===== src/rtl/fifo_pkg.sv =====
// Shared constants and helpers for the parametrised FIFO family.
package fifo_pkg;

  // Default geometry and thresholds of the standard FIFO instance.
  localparam int DEF_DATA_WIDTH = 8;
  localparam int DEF_DEPTH      = 32;
  localparam int DEF_AF_THRESH  = 28;
  localparam int DEF_AE_THRESH  = 4;

  // Read-mode selectors for the FWFT parameter.
  localparam int MODE_STD  = 0;
  localparam int MODE_FWFT = 1;

  // Ceiling log2, used to size pointers from DEPTH.
  function automatic int clog2(input int value);
    int result;
    int rem;
    result = 0;
    rem    = value - 1;
    while (rem > 0) begin
      result = result + 1;
      rem    = rem >> 1;
    end
    return result;
  endfunction

endpackage


===== src/rtl/fifo_mem.sv =====
// DEPTH x DATA_WIDTH storage array: synchronous write, asynchronous read.
module fifo_mem
  import fifo_pkg::*;
#(
  parameter int DATA_WIDTH = DEF_DATA_WIDTH,
  parameter int DEPTH      = DEF_DEPTH,
  localparam int AW        = clog2(DEPTH)
) (
  input  logic                  clk,
  input  logic                  we_i,
  input  logic [AW-1:0]         waddr_i,
  input  logic [DATA_WIDTH-1:0] wdata_i,
  input  logic [AW-1:0]         raddr_i,
  output logic [DATA_WIDTH-1:0] rdata_o
);

  logic [DATA_WIDTH-1:0] mem_q [DEPTH];

  // Store the write word; contents are deliberately never reset.
  always_ff @(posedge clk) begin
    if (we_i) begin
      mem_q[waddr_i] <= wdata_i;
    end
  end

  assign rdata_o = mem_q[raddr_i];

endmodule


===== src/rtl/sync_fifo_param.sv =====
// Single-clock FIFO with fill count, thresholds, sticky errors, flush and FWFT option.
module sync_fifo_param
  import fifo_pkg::*;
#(
  parameter int DATA_WIDTH = DEF_DATA_WIDTH,
  parameter int DEPTH      = DEF_DEPTH,
  parameter int WIDTH      = clog2(DEPTH),
  parameter int AF_THRESH  = DEF_AF_THRESH,
  parameter int AE_THRESH  = DEF_AE_THRESH,
  parameter int FWFT       = MODE_STD
) (
  input  logic                  clk,
  input  logic                  rst,
  input  logic                  clear,
  input  logic                  wen,
  input  logic [DATA_WIDTH-1:0] data_in,
  input  logic                  ren,
  output logic [DATA_WIDTH-1:0] data_out,
  output logic                  full,
  output logic                  empty,
  output logic                  almost_full,
  output logic                  almost_empty,
  output logic [WIDTH:0]        count,
  output logic                  overflow,
  output logic                  underflow
);

  localparam logic [WIDTH:0]   CNT_FULL = (WIDTH+1)'(DEPTH);
  localparam logic [WIDTH:0]   CNT_AF   = (WIDTH+1)'(AF_THRESH);
  localparam logic [WIDTH:0]   CNT_AE   = (WIDTH+1)'(AE_THRESH);
  localparam logic [WIDTH:0]   CNT_ONE  = (WIDTH+1)'(1);
  localparam logic [WIDTH-1:0] PTR_ONE  = WIDTH'(1);

  logic [WIDTH-1:0]      wptr_q, wptr_d, rptr_q, rptr_d;
  logic [WIDTH:0]        count_q, count_d;
  logic                  full_q, full_d, empty_q, empty_d;
  logic                  afull_q, afull_d, aempty_q, aempty_d;
  logic                  ovf_q, ovf_d, unf_q, unf_d;
  logic [DATA_WIDTH-1:0] dout_q, dout_d;
  logic [DATA_WIDTH-1:0] memRdata;
  logic                  wrOk, rdOk;

  // Acceptance is judged against the registered flags from before the edge.
  assign wrOk = wen & ~full_q;
  assign rdOk = ren & ~empty_q;

  fifo_mem #(
    .DATA_WIDTH(DATA_WIDTH),
    .DEPTH     (DEPTH)
  ) u_mem (
    .clk    (clk),
    .we_i   (wrOk & ~clear),
    .waddr_i(wptr_q),
    .wdata_i(data_in),
    .raddr_i(rptr_q),
    .rdata_o(memRdata)
  );

  // Next-state pointers, count, sticky errors and output word; flags follow the new count.
  always_comb begin
    wptr_d  = wptr_q;
    rptr_d  = rptr_q;
    count_d = count_q;
    ovf_d   = ovf_q;
    unf_d   = unf_q;
    dout_d  = dout_q;
    if (clear) begin
      wptr_d  = '0;
      rptr_d  = '0;
      count_d = '0;
      ovf_d   = 1'b0;
      unf_d   = 1'b0;
      dout_d  = '0;
    end else begin
      ovf_d = ovf_q | (wen & full_q);
      unf_d = unf_q | (ren & empty_q);
      if (wrOk) begin
        wptr_d = wptr_q + PTR_ONE;
      end
      if (rdOk) begin
        rptr_d = rptr_q + PTR_ONE;
        dout_d = memRdata;
      end
      case ({wrOk, rdOk})
        2'b10:   count_d = count_q + CNT_ONE;
        2'b01:   count_d = count_q - CNT_ONE;
        default: count_d = count_q;
      endcase
    end
    full_d   = (count_d == CNT_FULL);
    empty_d  = (count_d == '0);
    afull_d  = (count_d >= CNT_AF);
    aempty_d = (count_d <= CNT_AE);
  end

  // State register; reset empties the FIFO immediately without waiting for a clock.
  always_ff @(posedge clk or posedge rst) begin
    if (rst) begin
      wptr_q   <= '0;
      rptr_q   <= '0;
      count_q  <= '0;
      full_q   <= 1'b0;
      empty_q  <= 1'b1;
      afull_q  <= 1'b0;
      aempty_q <= 1'b1;
      ovf_q    <= 1'b0;
      unf_q    <= 1'b0;
      dout_q   <= '0;
    end else begin
      wptr_q   <= wptr_d;
      rptr_q   <= rptr_d;
      count_q  <= count_d;
      full_q   <= full_d;
      empty_q  <= empty_d;
      afull_q  <= afull_d;
      aempty_q <= aempty_d;
      ovf_q    <= ovf_d;
      unf_q    <= unf_d;
      dout_q   <= dout_d;
    end
  end

  // In FWFT mode the head word is shown directly; zero is driven while empty.
  assign data_out     = (FWFT == MODE_FWFT) ? (empty_q ? '0 : memRdata) : dout_q;
  assign full         = full_q;
  assign empty        = empty_q;
  assign almost_full  = afull_q;
  assign almost_empty = aempty_q;
  assign count        = count_q;
  assign overflow     = ovf_q;
  assign underflow    = unf_q;

endmodule


===== config.mk =====
export PLATFORM = asap7
export DESIGN_NAME = sync_fifo_param
export DESIGN_NICKNAME = d
export VERILOG_FILES = /design/src/rtl/fifo_pkg.sv /design/src/rtl/fifo_mem.sv /design/src/rtl/sync_fifo_param.sv
export SDC_FILE = /design/constraint.sdc
export NUM_CORES = 1
export LEC_CHECK = 0
export ABC_CLOCK_PERIOD_IN_PS = 360
export BUFFER_PORTS_ARGS = -buffer_cell BUFx2_ASAP7_75t_R
export CORE_ASPECT_RATIO = 1.75
export CORE_MARGIN = 1.5
export CORE_UTILIZATION = 31
export CORNER = TC
export DETAILED_ROUTE_END_ITERATION = 10
export PLACE_DENSITY = 0.59
export SKIP_LAST_GASP = 1
export SLEW_MARGIN = 20
export SYNTH_ARGS = -nofsm -noshare
export SYNTH_HDL_FRONTEND = slang
export SYNTH_SLANG_ARGS = --single-unit
export TNS_END_PERCENT = 30

===== constraint.sdc =====
# times in ps, capacitances in fF
create_clock -name clk -period 360 [get_ports clk]
set_input_delay 54 -clock clk [delete_from_list [all_inputs] [get_ports clk]]
set_output_delay 54 -clock clk [all_outputs]
set_load 1 [all_outputs]

# After elaboration in Yosys (flattened, before gate mapping)
# Memory sizes are Yosys's and may differ from the RTL's.
# Index checks and enable logic that the tools add are counted.
# Widths: inputs -> output; s select.
[totals] register_bits=30 ram_bits=256 output_inout_bits=20 word_cells=45 n_memories=1
[memory_table] name="u_mem.mem_q" depth=32 width=8 rd=1 rd_clocked_by_memory_dff=0 write_ports=1 line="fifo_mem.sv:17" text="logic [DATA_WIDTH-1:0] mem_q [DEPTH];"
[classes] n_addsub=4 order_cmp=2 n_eq_ne=3 mux=12 bitwise=10 n_reduce_logical=3
[op_table] op="$mux 5" n=4
[op_table] op="$mux 8" n=2
[op_table] op="$pmux 6 s2" n=1
[op_table] op="$add 5x1->5 const B" n=2
[op_table] op="$add 6x1->6 const B" n=1
[op_table] op="$eq 6x6->1 const B" n=1
[op_table] op="$ge 6x5->1 const B" n=1
[op_table] op="$le 6x3->1 const B" n=1
[op_table] op="$logic_not 6->1" n=1
[op_table] op="$mux 6" n=1
[op_table] op="$sub 6x1->6 const B" n=1
[op_table] op="$and 1x1->1" n=5
[op_table] op="$mux 1" n=4
[op_table] op="$reduce_bool 2->1" n=2
[op_table] op="$not 1->1" n=3
[op_table] op="$eq 2x1->1 const B" n=1
[op_table] op="$eq 2x2->1 const B" n=1
[op_table] op="$or 1x1->1" n=2

# Logic depth before layout (Yosys ltp)
# Gate-level depths: netlist of the first run.
[logic_depth] ltp_word=6 mapped_depth=10

# By module
# From an unflattened synthesis of the first run, not the netlist that was laid out.
[unflattened] cells_unflattened=1560 hier_area_um2=199.877
[by_module_without_submodules] mod="fifo_mem" n_inst=1 cells_each=1386 area_each_um2=174.785 seq_area_each_um2=74.650
[by_module_without_submodules] mod="sync_fifo_param" n_inst=1 cells_each=174 area_each_um2=25.092 seq_area_each_um2=11.372

# Least setup slack after synthesis of the first run
# No wires, ideal clock.
[synth_timing] kind="reg2reg" start="reg full_q (netlist: full)" end="reg aempty_q (netlist: almost_empty)" setup_ps=8.5 t_arrival_ps=339.1 slack_ps=12.4 path_stages_with_launch=10 path_buffers=0 period_less_slack_ps=347.6 path_cell_list="DFFASRHQNx1 > NAND2x2 > AND3x1 > INVx1 > FAx1 > AND3x1 > AO32x1 > XNOR2x2 > AO21x1 > OA211x2"
[synth_between] elab_chain_cells=6 elab_cells_between_ends=7
[synth_rtl] item="start, declared" line="sync_fifo_param.sv:36" text="logic full_q, full_d, empty_q, empty_d;"
[synth_rtl] item="start signal, assigned" line="sync_fifo_param.sv:113" text="full_q <= full_d;"
[synth_rtl] item="$not 1->1 (*)" line="sync_fifo_param.sv:44" text="assign wrOk = wen & ~full_q;"
[synth_rtl] item="$and 1x1->1 (*)" line="sync_fifo_param.sv:44"
[synth_rtl] item="$eq 2x1->1 / $eq 2x2->1 (equally long branches)" line="sync_fifo_param.sv:84" text="case ({wrOk, rdOk})"
[synth_rtl] item="$pmux 6 s2 (*)" line="sync_fifo_param.sv:84"
[synth_rtl] item="$mux 6 (*)" line="sync_fifo_param.sv:67" text="if (clear) begin"
[synth_rtl] item="$le 6x3->1 (*)" line="sync_fifo_param.sv:93" text="aempty_d = (count_d <= CNT_AE);"
[synth_rtl] item="via aempty_d" line="sync_fifo_param.sv:37" text="logic afull_q, afull_d, aempty_q, aempty_d;"
[synth_rtl] item="end signal, assigned" line="sync_fifo_param.sv:116" text="aempty_q <= aempty_d;"
[synth_rtl] item="end, declared" line="sync_fifo_param.sv:37"
# Mark *: on every way through the listed nets, which the timed path passes. The rest lies on a longest branch.
# A chain may end at the register's enable or synchronous reset.

# Worst setup path after layout of the first run
[layout_timing] start="reg full_q (netlist: full)" end="reg empty_q (netlist: empty)"
[layout_between] elab_chain_cells=6 elab_cells_between_ends=7
[layout_rtl] item="$not 1->1 (*)" line="sync_fifo_param.sv:44"
[layout_rtl] item="$and 1x1->1 (*)" line="sync_fifo_param.sv:44"
[layout_rtl] item="$eq 2x1->1 / $eq 2x2->1 (equally long branches)" line="sync_fifo_param.sv:84"
[layout_rtl] item="$pmux 6 s2 (*)" line="sync_fifo_param.sv:84"
[layout_rtl] item="$mux 6 (*)" line="sync_fifo_param.sv:67"
[layout_rtl] item="$logic_not 6->1 (*)" line="sync_fifo_param.sv:91" text="empty_d = (count_d == '0);"
[layout_rtl] item="via empty_d" line="sync_fifo_param.sv:36"
[layout_rtl] item="end signal, assigned" line="sync_fifo_param.sv:114" text="empty_q <= empty_d;"
[layout_rtl] item="end, declared" line="sync_fifo_param.sv:36"
# Marks and branches as above.

==> flow_summary.ini, run 1 <==
[sta]
holdWs_ps = 7.45
fmax_mhz = 2880
setup_tns_ps = 0
skew_ps = 8.70
setup_viol = 0
finalCritPeriodShare_pct = 96.6
grt_setup_unrepaired = false
finalHoldViolations = 0
period_minus_slack_ps = 348
timing.final.ws_setup_ps = 12.3
finalMaxSlewViolations = 0
tightest_slew_ps = 166
relSlewSlack_pct = 48.1

[cts]
numCtsBuffers = 15
numClockSinks = 286
clkTransAtPathRegs_ps = 18
htree_levels = 1
clockBufferDepth = 3
clock-root-buffer = BUFx8
cts_tree = done
cts_setup_buffers = 0
hold_buffers = 0
cts_resized = 0
clock_latency_ps = 86

[status]
status = finished, final reports clean

[placement]
dp.final_hpwl_um = 3080
place_area_um2 = 201
numPortBuffers = 32
gp_congestion = 0.586
dpl_worst_slack_ps = 13.6
placed_cells = 1744

[synth]
synth_ff_type = DFFHQNx1
avgSynthCellArea_um2 = 0.130
syn_inst = 1499
seq_area_frac_synth_pct = 44.3
synth-async-reset-ratio_pct = 10.5
yosysUniqueCellTypes = 39
synth_seq_cells = 286
synth_area_um2 = 194
ys.warnings.count = 1

[pwr]
sequentialPowerShare_pct = 47.1
cellPowerDensity_nw_per_um2 = 11500
p_comb_share_pct = 25.5
power.net_switching_mw = 0.696
clkPwrFrac_pct = 27.4
p_leak_nw = 194
p_int_mw = 1.69
vdd_ir_drop_max_mv = 4.57
switching_share_pct = 29.1
total_power_mw = 2.39

[floorplan]
core_um2 = 623
fp.dieArea_um2 = 792
chipHeight_um = 36.1
std_cell_rows = 122
start_util_pct = 31.2
io_pins = 33
dieWidth_um = 21.9

[critical_path]
crit_start = full$_DFF_PP0_
crit_fanout = 3
cp-end-kind = flop
crit_arrival_ps = 428
cp-start-kind = flop
crit_type = reg -> reg
cp_cell_sequence = NAND2x2 -> AND3x1 -> INVx1 -> FAx1 -> INVx1 -> AND4x2 -> OR3x1 -> AO21x1 -> OA211x2 -> AND2x2
path_delay_family = simple AND/OR/NAND/NOR gates
cpMostUsedCell = INVx1
slowest_stage = DFFASRHQNx1
critPathMaxStageDelay_ps = 74
cp_data_required_time_ps = 440
r2r_start = full$_DFF_PP0_
crit_buf_inv = 2

[layout]
final_area_um2 = 207
finalNetCount = 1532
fin_util_pct = 33.3
fillers = 2837
layout-drive-gt1-share_pct = 24.6
area_growth_pct = 6.76
antenna_cells = 0
final_cells = 1770

[drt]
final_antenna_net_count = 0
wirelength_um = 4520
route.detailed.drc = 0
post_drt_wl_per_cell_um = 2.55
dr.pass1.iters = 4
vias = 12900
drt_first_iter_violations = 263
vias_per_cell = 7.26

[global_route]
overflow = 0
grt_max_degree = 65
grtUsageTotal_pct = 6.67
grt_pass1_vias = 11700
grt_pass1_wl_um = 6700

[run]
maxCapViolCount = 0

[min_path]
min_path_type = in -> async
[synth_stat cells, types with 14 or more instances]
| master | n | area [um^2] |
|---|---|---|
| BUFx3 | 25 | 2.19 |
| DFFHQNx1 | 256 | 74.6 |
| AO21x1 | 281 | 24.6 |
| AO22x1 | 17 | 2.23 |
| NOR2x1 | 223 | 19.5 |
| OA21x2 | 78 | 7.96 |
| AND3x1 | 14 | 1.22 |
| OR3x1 | 27 | 2.36 |
| OA211x2 | 67 | 7.81 |
| AND2x2 | 80 | 7.00 |
| NAND2x1 | 141 | 12.3 |
| INVx1 | 95 | 4.16 |
| BUFx2 | 89 | 6.49 |
| DFFASRHQNx1 | 30 | 11.4 |
[power groups by stage]
stage | clock network [mW] | registers (mW) | logic, mW
6_report | 0.656 | 1.12 | 0.610
3_5_place_dp | 0 | 1.16 | 0.609
5_1_grt | 0.683 | 1.13 | 0.638
2_1_floorplan | 0 | 1.15 | 0.506
4_1_cts | 0.662 | 1.13 | 0.612
3_3_place_gp | 0 | 1.16 | 0.606
[per-layer routing]
layer	track usage, %	up-vias	wire length [um]
M1	-	4997	-
M2	13.9	7276	1650
M3	15.8	523	2500
M4	0.965	54	285
M5	1.20	0	81
M6	0	0	0
M7	0	-	0
[kinds of logic after synthesis]
group	count (synthesis)	share of synthesized area [%]
buf+inv	212	6.89
xor+xnor	10	0.826
simple gates	509	23.2
flops	286	44.3
compound gates	480	24.7
other cells	1	0.0225
fa+ha+maj	1	0.105
[final timing paths]
kind                                           endpoint  slack (ps)  cells past startpoint
min in group clk                     overflow$_DFF_PP0_          17                      3
max in group asynchronous            count[0]$_DFF_PP0_         256                      3
worst min register to register  data_out[3]$_DFFE_PP0P_          63                      1
worst min-delay path                 count[2]$_DFF_PP0_           7                      2
worst max register to register          empty$_DFF_PP1_          12                     10
worst max-delay path                    empty$_DFF_PP1_          12                     10
[registers in the layout (all words and copies together), names as in the netlist]
| name | cells |
|---|---|
| almost_empty | 1 |
| rptr_q | 5 |
| empty | 1 |
| count | 6 |
| data_out | 8 |
| wptr_q | 5 |
| overflow | 1 |
| full | 1 |
| u_mem.mem_q | 256 |
| almost_full | 1 |
| underflow | 1 |
[layout by cell type, fill, tap and decap left out, types with 17 or more instances in the layout]
| cell | count |
|---|---|
| BUFx3 | 51 |
| DFFASRHQNx1 | 30 |
| AO22x1 | 17 |
| DFFHQNx1 | 256 |
| INVx1 | 94 |
| OR3x1 | 27 |
| BUFx2 | 34 |
| AND2x2 | 80 |
| NAND2x1 | 141 |
| TIEHIx1 | 30 |
| NOR2x1 | 223 |
| AO21x1 | 281 |
| OA21x2 | 78 |
| OA211x2 | 67 |
[cell type report]
type	count	area [um^2]	share of cell area, %
multi-input cells	1000	94.8	45.7
flip-flops and latches	286	86.0	41.5
repair buffers	90	7.87	3.80
well taps	244	7.12	3.43
clock buffers	22	5.63	2.71
inverters	95	4.17	2.01
tie cells	30	1.31	0.633
clock inverters	3	0.467	0.225
(Power assumes the default switching activity.)
==> run 2: changes to the inputs <==
--- a/config.mk
+++ b/config.mk
@@ -11,6 +11,7 @@
 export CORE_MARGIN = 1.5
 export CORE_UTILIZATION = 31
 export CORNER = TC
+export CTS_BUF_LIST = BUFx2_ASAP7_75t_R BUFx4_ASAP7_75t_R BUFx8_ASAP7_75t_R
 export DETAILED_ROUTE_END_ITERATION = 10
 export PLACE_DENSITY = 0.59
 export SKIP_LAST_GASP = 1
==> flow_summary.ini, run 2 (synthesis results as in run 1) <==
[status]
status = finished, final reports clean

[sta]
finalHoldViolations = 0
period_minus_slack_ps = 347
relSlewSlack_pct = 48.6
timing.final.ws_setup_ps = 12.7
finalCritPeriodShare_pct = 96.5
grt_setup_unrepaired = false
fmax_mhz = 2880
skew_ps = 6.13
holdWs_ps = 12.4
finalMaxSlewViolations = 0
setup_viol = 0
tightest_slew_ps = 164
setup_tns_ps = 0

[layout]
layout_commonest_cell = AO21x1
largest-register = u_mem.mem_q
layout-drive-gt1-share_pct = 26.1
finalNetCount = 1548
area_growth_pct = 7.88
antenna_cells = 0
final_area_um2 = 210
largest_register_ffs = 256
layout_common_cells = 281 x AO21x1, 256 x DFFHQNx1, 223 x NOR2x1
final_cells = 1800

[drt]
post_drt_wl_per_cell_um = 2.54
vias = 13000
dr.pass1.iters = 3
wirelength_um = 4570
drt-m2-wl_um = 1660
final_antenna_net_count = 0
vias_per_cell = 7.21
m4_length_um = 285
drt_first_iter_violations = 281
wl_m3_um = 2530
route.detailed.drc = 0

[placement]
dpl_worst_slack_ps = 13.6
numPortBuffers = 32
dp.final_hpwl_um = 3080
gp_congestion = 0.586
place_area_um2 = 201
placed_cells = 1744

[global_route]
grt_max_degree = 65
grt_pass1_wl_um = 6770
grt_pass1_vias = 11900
grtUsageTotal_pct = 6.77
overflow = 0

[floorplan]
io_pins = 33
start_util_pct = 31.2
fp.dieArea_um2 = 792
chipHeight_um = 36.1
core_um2 = 623
dieWidth_um = 21.9
std_cell_rows = 122

[critical_path]
cp_data_required_time_ps = 444
r2r_start = full$_DFF_PP0_
regToRegSetupSlack_ps = 13
crit_fanout = 3
crit_type = reg -> reg
cp-start-kind = flop
crit_arrival_ps = 432
cp-end-kind = flop
reg2regPathDepth = 10
r2r_end = empty$_DFF_PP1_

[min_path]
min_path_type = in -> reg
min_from = wen
min_to = overflow$_DFF_PP0_
hold_depth = 3

[cts]
clkTransAtPathRegs_ps = 17
cts_tree = done
numClockSinks = 286
clock_latency_ps = 88
htree_levels = 1
clockBufferDepth = 3
clock-root-buffer = BUFx8
numCtsBuffers = 30

[run]
maxCapViolCount = 0

[pwr]
cellPowerDensity_nw_per_um2 = 11900
p_leak_nw = 196
vdd_ir_drop_max_mv = 3.13
run 2: cell types whose count changed in the layout (fill, tap and decap cells not counted):
cell | previous run | this run
BUFx16f | 12 | 0
BUFx8 | 5 | 42
CKINVDCx5p33 | 1 | 0
BUFx24 | 1 | 0
INVx3 | 2 | 1
INVx2 | 1 | 3
BUFx10 | 2 | 1
BUFx2 | 34 | 42
BUFx4f | 1 | 0
run 2: where the power goes:
part           leakage, nW  internal (mW)  switching (mW)
clock                 10.8          0.419           0.330
combinational          126          0.304           0.307
sequential            59.4           1.06          0.0657
run 2: how the worst max path moves through the flow:
stage | from | to | slack, ps | depth (start not counted)
final | full$_DFF_PP0_ | empty$_DFF_PP1_ | 13 | 10
after global routing | full$_DFF_PP0_ | empty$_DFF_PP1_ | 2 | 10
after CTS | full$_DFF_PP0_ | empty$_DFF_PP1_ | 12 | 10
after detailed placement | full$_DFF_PP0_ | empty$_DFF_PP1_ | 14 | 10
after global placement | full$_DFF_PP0_ | empty$_DFF_PP1_ | 16 | 10
after floorplan | full$_DFF_PP0_ | almost_empty$_DFF_PP1_ | 12 | 9
run 2: routing by layer:
layer  track usage (%)  vias up  part of all wire, %
M3                16.0      500                   55
M7                   0        -                0.044
M1                   -     5043                    -
M5                1.46        2                  2.1
M4                1.07       63                  6.2
M2                13.8     7370                   36
M6                   0        2                    0
run 2: worst max-delay path: stages (launching register included):
cell,delay [ps]
DFFASRHQNx1,73
NAND2x2,21
AND3x1,35
INVx1,16
FAx1,35
INVx1,21
AND4x2,25
OR3x1,29
AO21x1,27
OA211x2,39
AND2x2,22
run 2: what timing repair did:
action	CTS	global route
endpoints found under the setup margin	0	1
resized for setup	0	0
hold buffers	1	0
setup buffers	0	1
hold endpoints to repair	5	0
run 2: metrics by stage:
step / utilization [%] / total power, mW
after floorplan: - / 1.65
after global placement: 32.3 / 1.76
after detailed placement: 32.3 / 1.77
after CTS: 33.6 / 2.50
after global routing: 33.7 / 2.56
final: 33.7 / 2.49
run 2: final cells by class:
class                      count  area [um^2]
fill                        2862          413
multi-input combinational   1000         94.8
sequential                   286         86.0
clock buffer                  51         8.00
timing repair buffer          91         7.95
tap                          244         7.12
inverter                      95         4.17
tie                           30         1.31
clock inverter                 3        0.190
==> run 3: changes to the inputs <==
--- a/config.mk
+++ b/config.mk
@@ -9,11 +9,11 @@
 export BUFFER_PORTS_ARGS = -buffer_cell BUFx2_ASAP7_75t_R
 export CORE_ASPECT_RATIO = 1.75
 export CORE_MARGIN = 1.5
-export CORE_UTILIZATION = 31
+export CORE_UTILIZATION = 64
 export CORNER = TC
 export CTS_BUF_LIST = BUFx2_ASAP7_75t_R BUFx4_ASAP7_75t_R BUFx8_ASAP7_75t_R
 export DETAILED_ROUTE_END_ITERATION = 10
-export PLACE_DENSITY = 0.59
+export PLACE_DENSITY = 0.94
 export SKIP_LAST_GASP = 1
 export SLEW_MARGIN = 20
 export SYNTH_ARGS = -nofsm -noshare
==> flow_summary.ini, run 3 (synthesis results as in run 1) <==
[status]
status = finished, final reports clean

[placement]
gp_congestion = 0.601
place_area_um2 = 198
dp.final_hpwl_um = 2710
placed_cells = 1662
numPortBuffers = 32

[floorplan]
io_pins = 33
std_cell_rows = 84
chipHeight_um = 26.0
start_util_pct = 65.3
fp.dieArea_um2 = 421
core_um2 = 298
dieWidth_um = 16.2

[cts]
htree_levels = 1
numCtsBuffers = 29
clock_latency_ps = 86
cts_tree = done
clock-root-buffer = BUFx8
clkTransAtPathRegs_ps = 17
numClockSinks = 286
clockBufferDepth = 3
cts_resized = 0

[layout]
final_cells = 1716
antenna_cells = 0
largest-register = u_mem.mem_q
largest_register_ffs = 256
final_area_um2 = 206
layout_common_cells = 281 x AO21x1, 256 x DFFHQNx1, 223 x NOR2x1
finalNetCount = 1541
area_growth_pct = 6.28
layout_commonest_cell = AO21x1
layout-drive-gt1-share_pct = 25.7

[pwr]
p_leak_nw = 194
cellPowerDensity_nw_per_um2 = 11800
vdd_ir_drop_max_mv = 4.55
total_power_mw = 2.45

[critical_path]
cp_data_required_time_ps = 420
critPathMaxStageDelay_ps = 79
r2r_start = rptr_q[0]$_DFFE_PP0P_
cp_cell_sequence = BUFx6f -> AND2x2 -> AO21x1 -> AO22x1 -> OR3x1 -> OA211x2 -> OAI22x1
crit_buf_inv = 1
crit_arrival_ps = 417
crit_start = rptr_q[0]$_DFFE_PP0P_
slowest_stage = DFFASRHQNx1
path_delay_family = compound AO/OA/AOI/OAI gates
crit_type = reg -> reg
crit_fanout = 51
cp-end-kind = flop
cp-start-kind = flop

[global_route]
grt_pass1_vias = 12100
grt_pass1_wl_um = 6200
grtUsageTotal_pct = 11.3
overflow = 0
grt_max_degree = 54

[sta]
finalCritPeriodShare_pct = 99.0
grt_setup_unrepaired = false
relSlewSlack_pct = 52.2
setup_tns_ps = 0
period_minus_slack_ps = 357
setup_viol = 0
holdWs_ps = 13.2
finalMaxSlewViolations = 0
fmax_mhz = 2800
skew_ps = 6.10
finalHoldViolations = 0
tightest_slew_ps = 153

[drt]
vias_per_cell = 7.64
post_drt_wl_per_cell_um = 2.34
dr.pass1.iters = 4
vias = 13100
route.detailed.drc = 0
wirelength_um = 4020
final_antenna_net_count = 0
drt_first_iter_violations = 371

[run]
maxCapViolCount = 0

[min_path]
min_path_type = in -> async
## run 3: cell types whose count changed in the layout (fill, tap and decap cells not counted), sizes merged
cell / before / now
BUF: 142 / 133
INV: 98 / 99
## run 3: final timing paths
| path | slack, ps | cells past startpoint | end |
|---|---|---|---|
| max reg2reg | 3 | 7 | data_out[3]$_DFFE_PP0P_ |
| min in group clk | 14 | 3 | overflow$_DFF_PP0_ |
| min reg2reg | 57 | 1 | data_out[1]$_DFFE_PP0P_ |
| min | 13 | 3 | count[5]$_DFF_PP0_ |
| max in group asynchronous | 255 | 4 | wptr_q[4]$_DFFE_PP0P_ |
| max | 3 | 7 | data_out[3]$_DFFE_PP0P_ |
## run 3: stage by stage
step                      setup slack, ps  util (%)
after global routing                 2.41      69.4
after detailed placement             14.4      66.7
final                                3.47      69.4
after CTS                            9.46      69.3
after global placement               22.1      66.7
after floorplan                      12.4         -
## run 3: final cells by class
type,count,area [um^2]
Fill cell,1370,91.2
Clock buffer,48,7.58
Tie cell,30,1.31
Sequential cell,286,86.0
Tap cell,168,4.90
Multi-Input combinational cell,1000,94.8
Inverter,95,4.17
Clock inverter,4,0.233
Timing Repair Buffer,85,7.42
## run 3: power by group
group	internal (mW)	switching (mW)	total [mW]	leakage (nW)
combinational	0.300	0.301	0.601	124
clock	0.398	0.321	0.719	10.3
sequential	1.06	0.0644	1.13	59.4
total	1.76	0.686	2.45	194
## run 3: worst reg2reg max path, stage by stage (launching register included)
cell and delay, ps:
DFFASRHQNx1 79, BUFx6f 38, AND2x2 73, AO21x1 23
AO22x1 27, OR3x1 35, OA211x2 42, OAI22x1 17
## run 3: what timing repair did
action                                  4_1_cts  5_1_grt
endpoints found under the setup margin        0        2
hold endpoints to repair                     12        0
setup buffers                                 0        1
hold buffers                                  1        0
## run 3: metal layers
metal	GRT usage (%)	wire, um	part of all wire [%]	vias up
M3	26.8	2240	56	865
M2	22.6	1180	29	7109
M1	-	-	-	5028
M5	3.13	144	3.6	0
M4	1.64	463	12	100
M6	0	0	0	0
M7	0	0	0	-
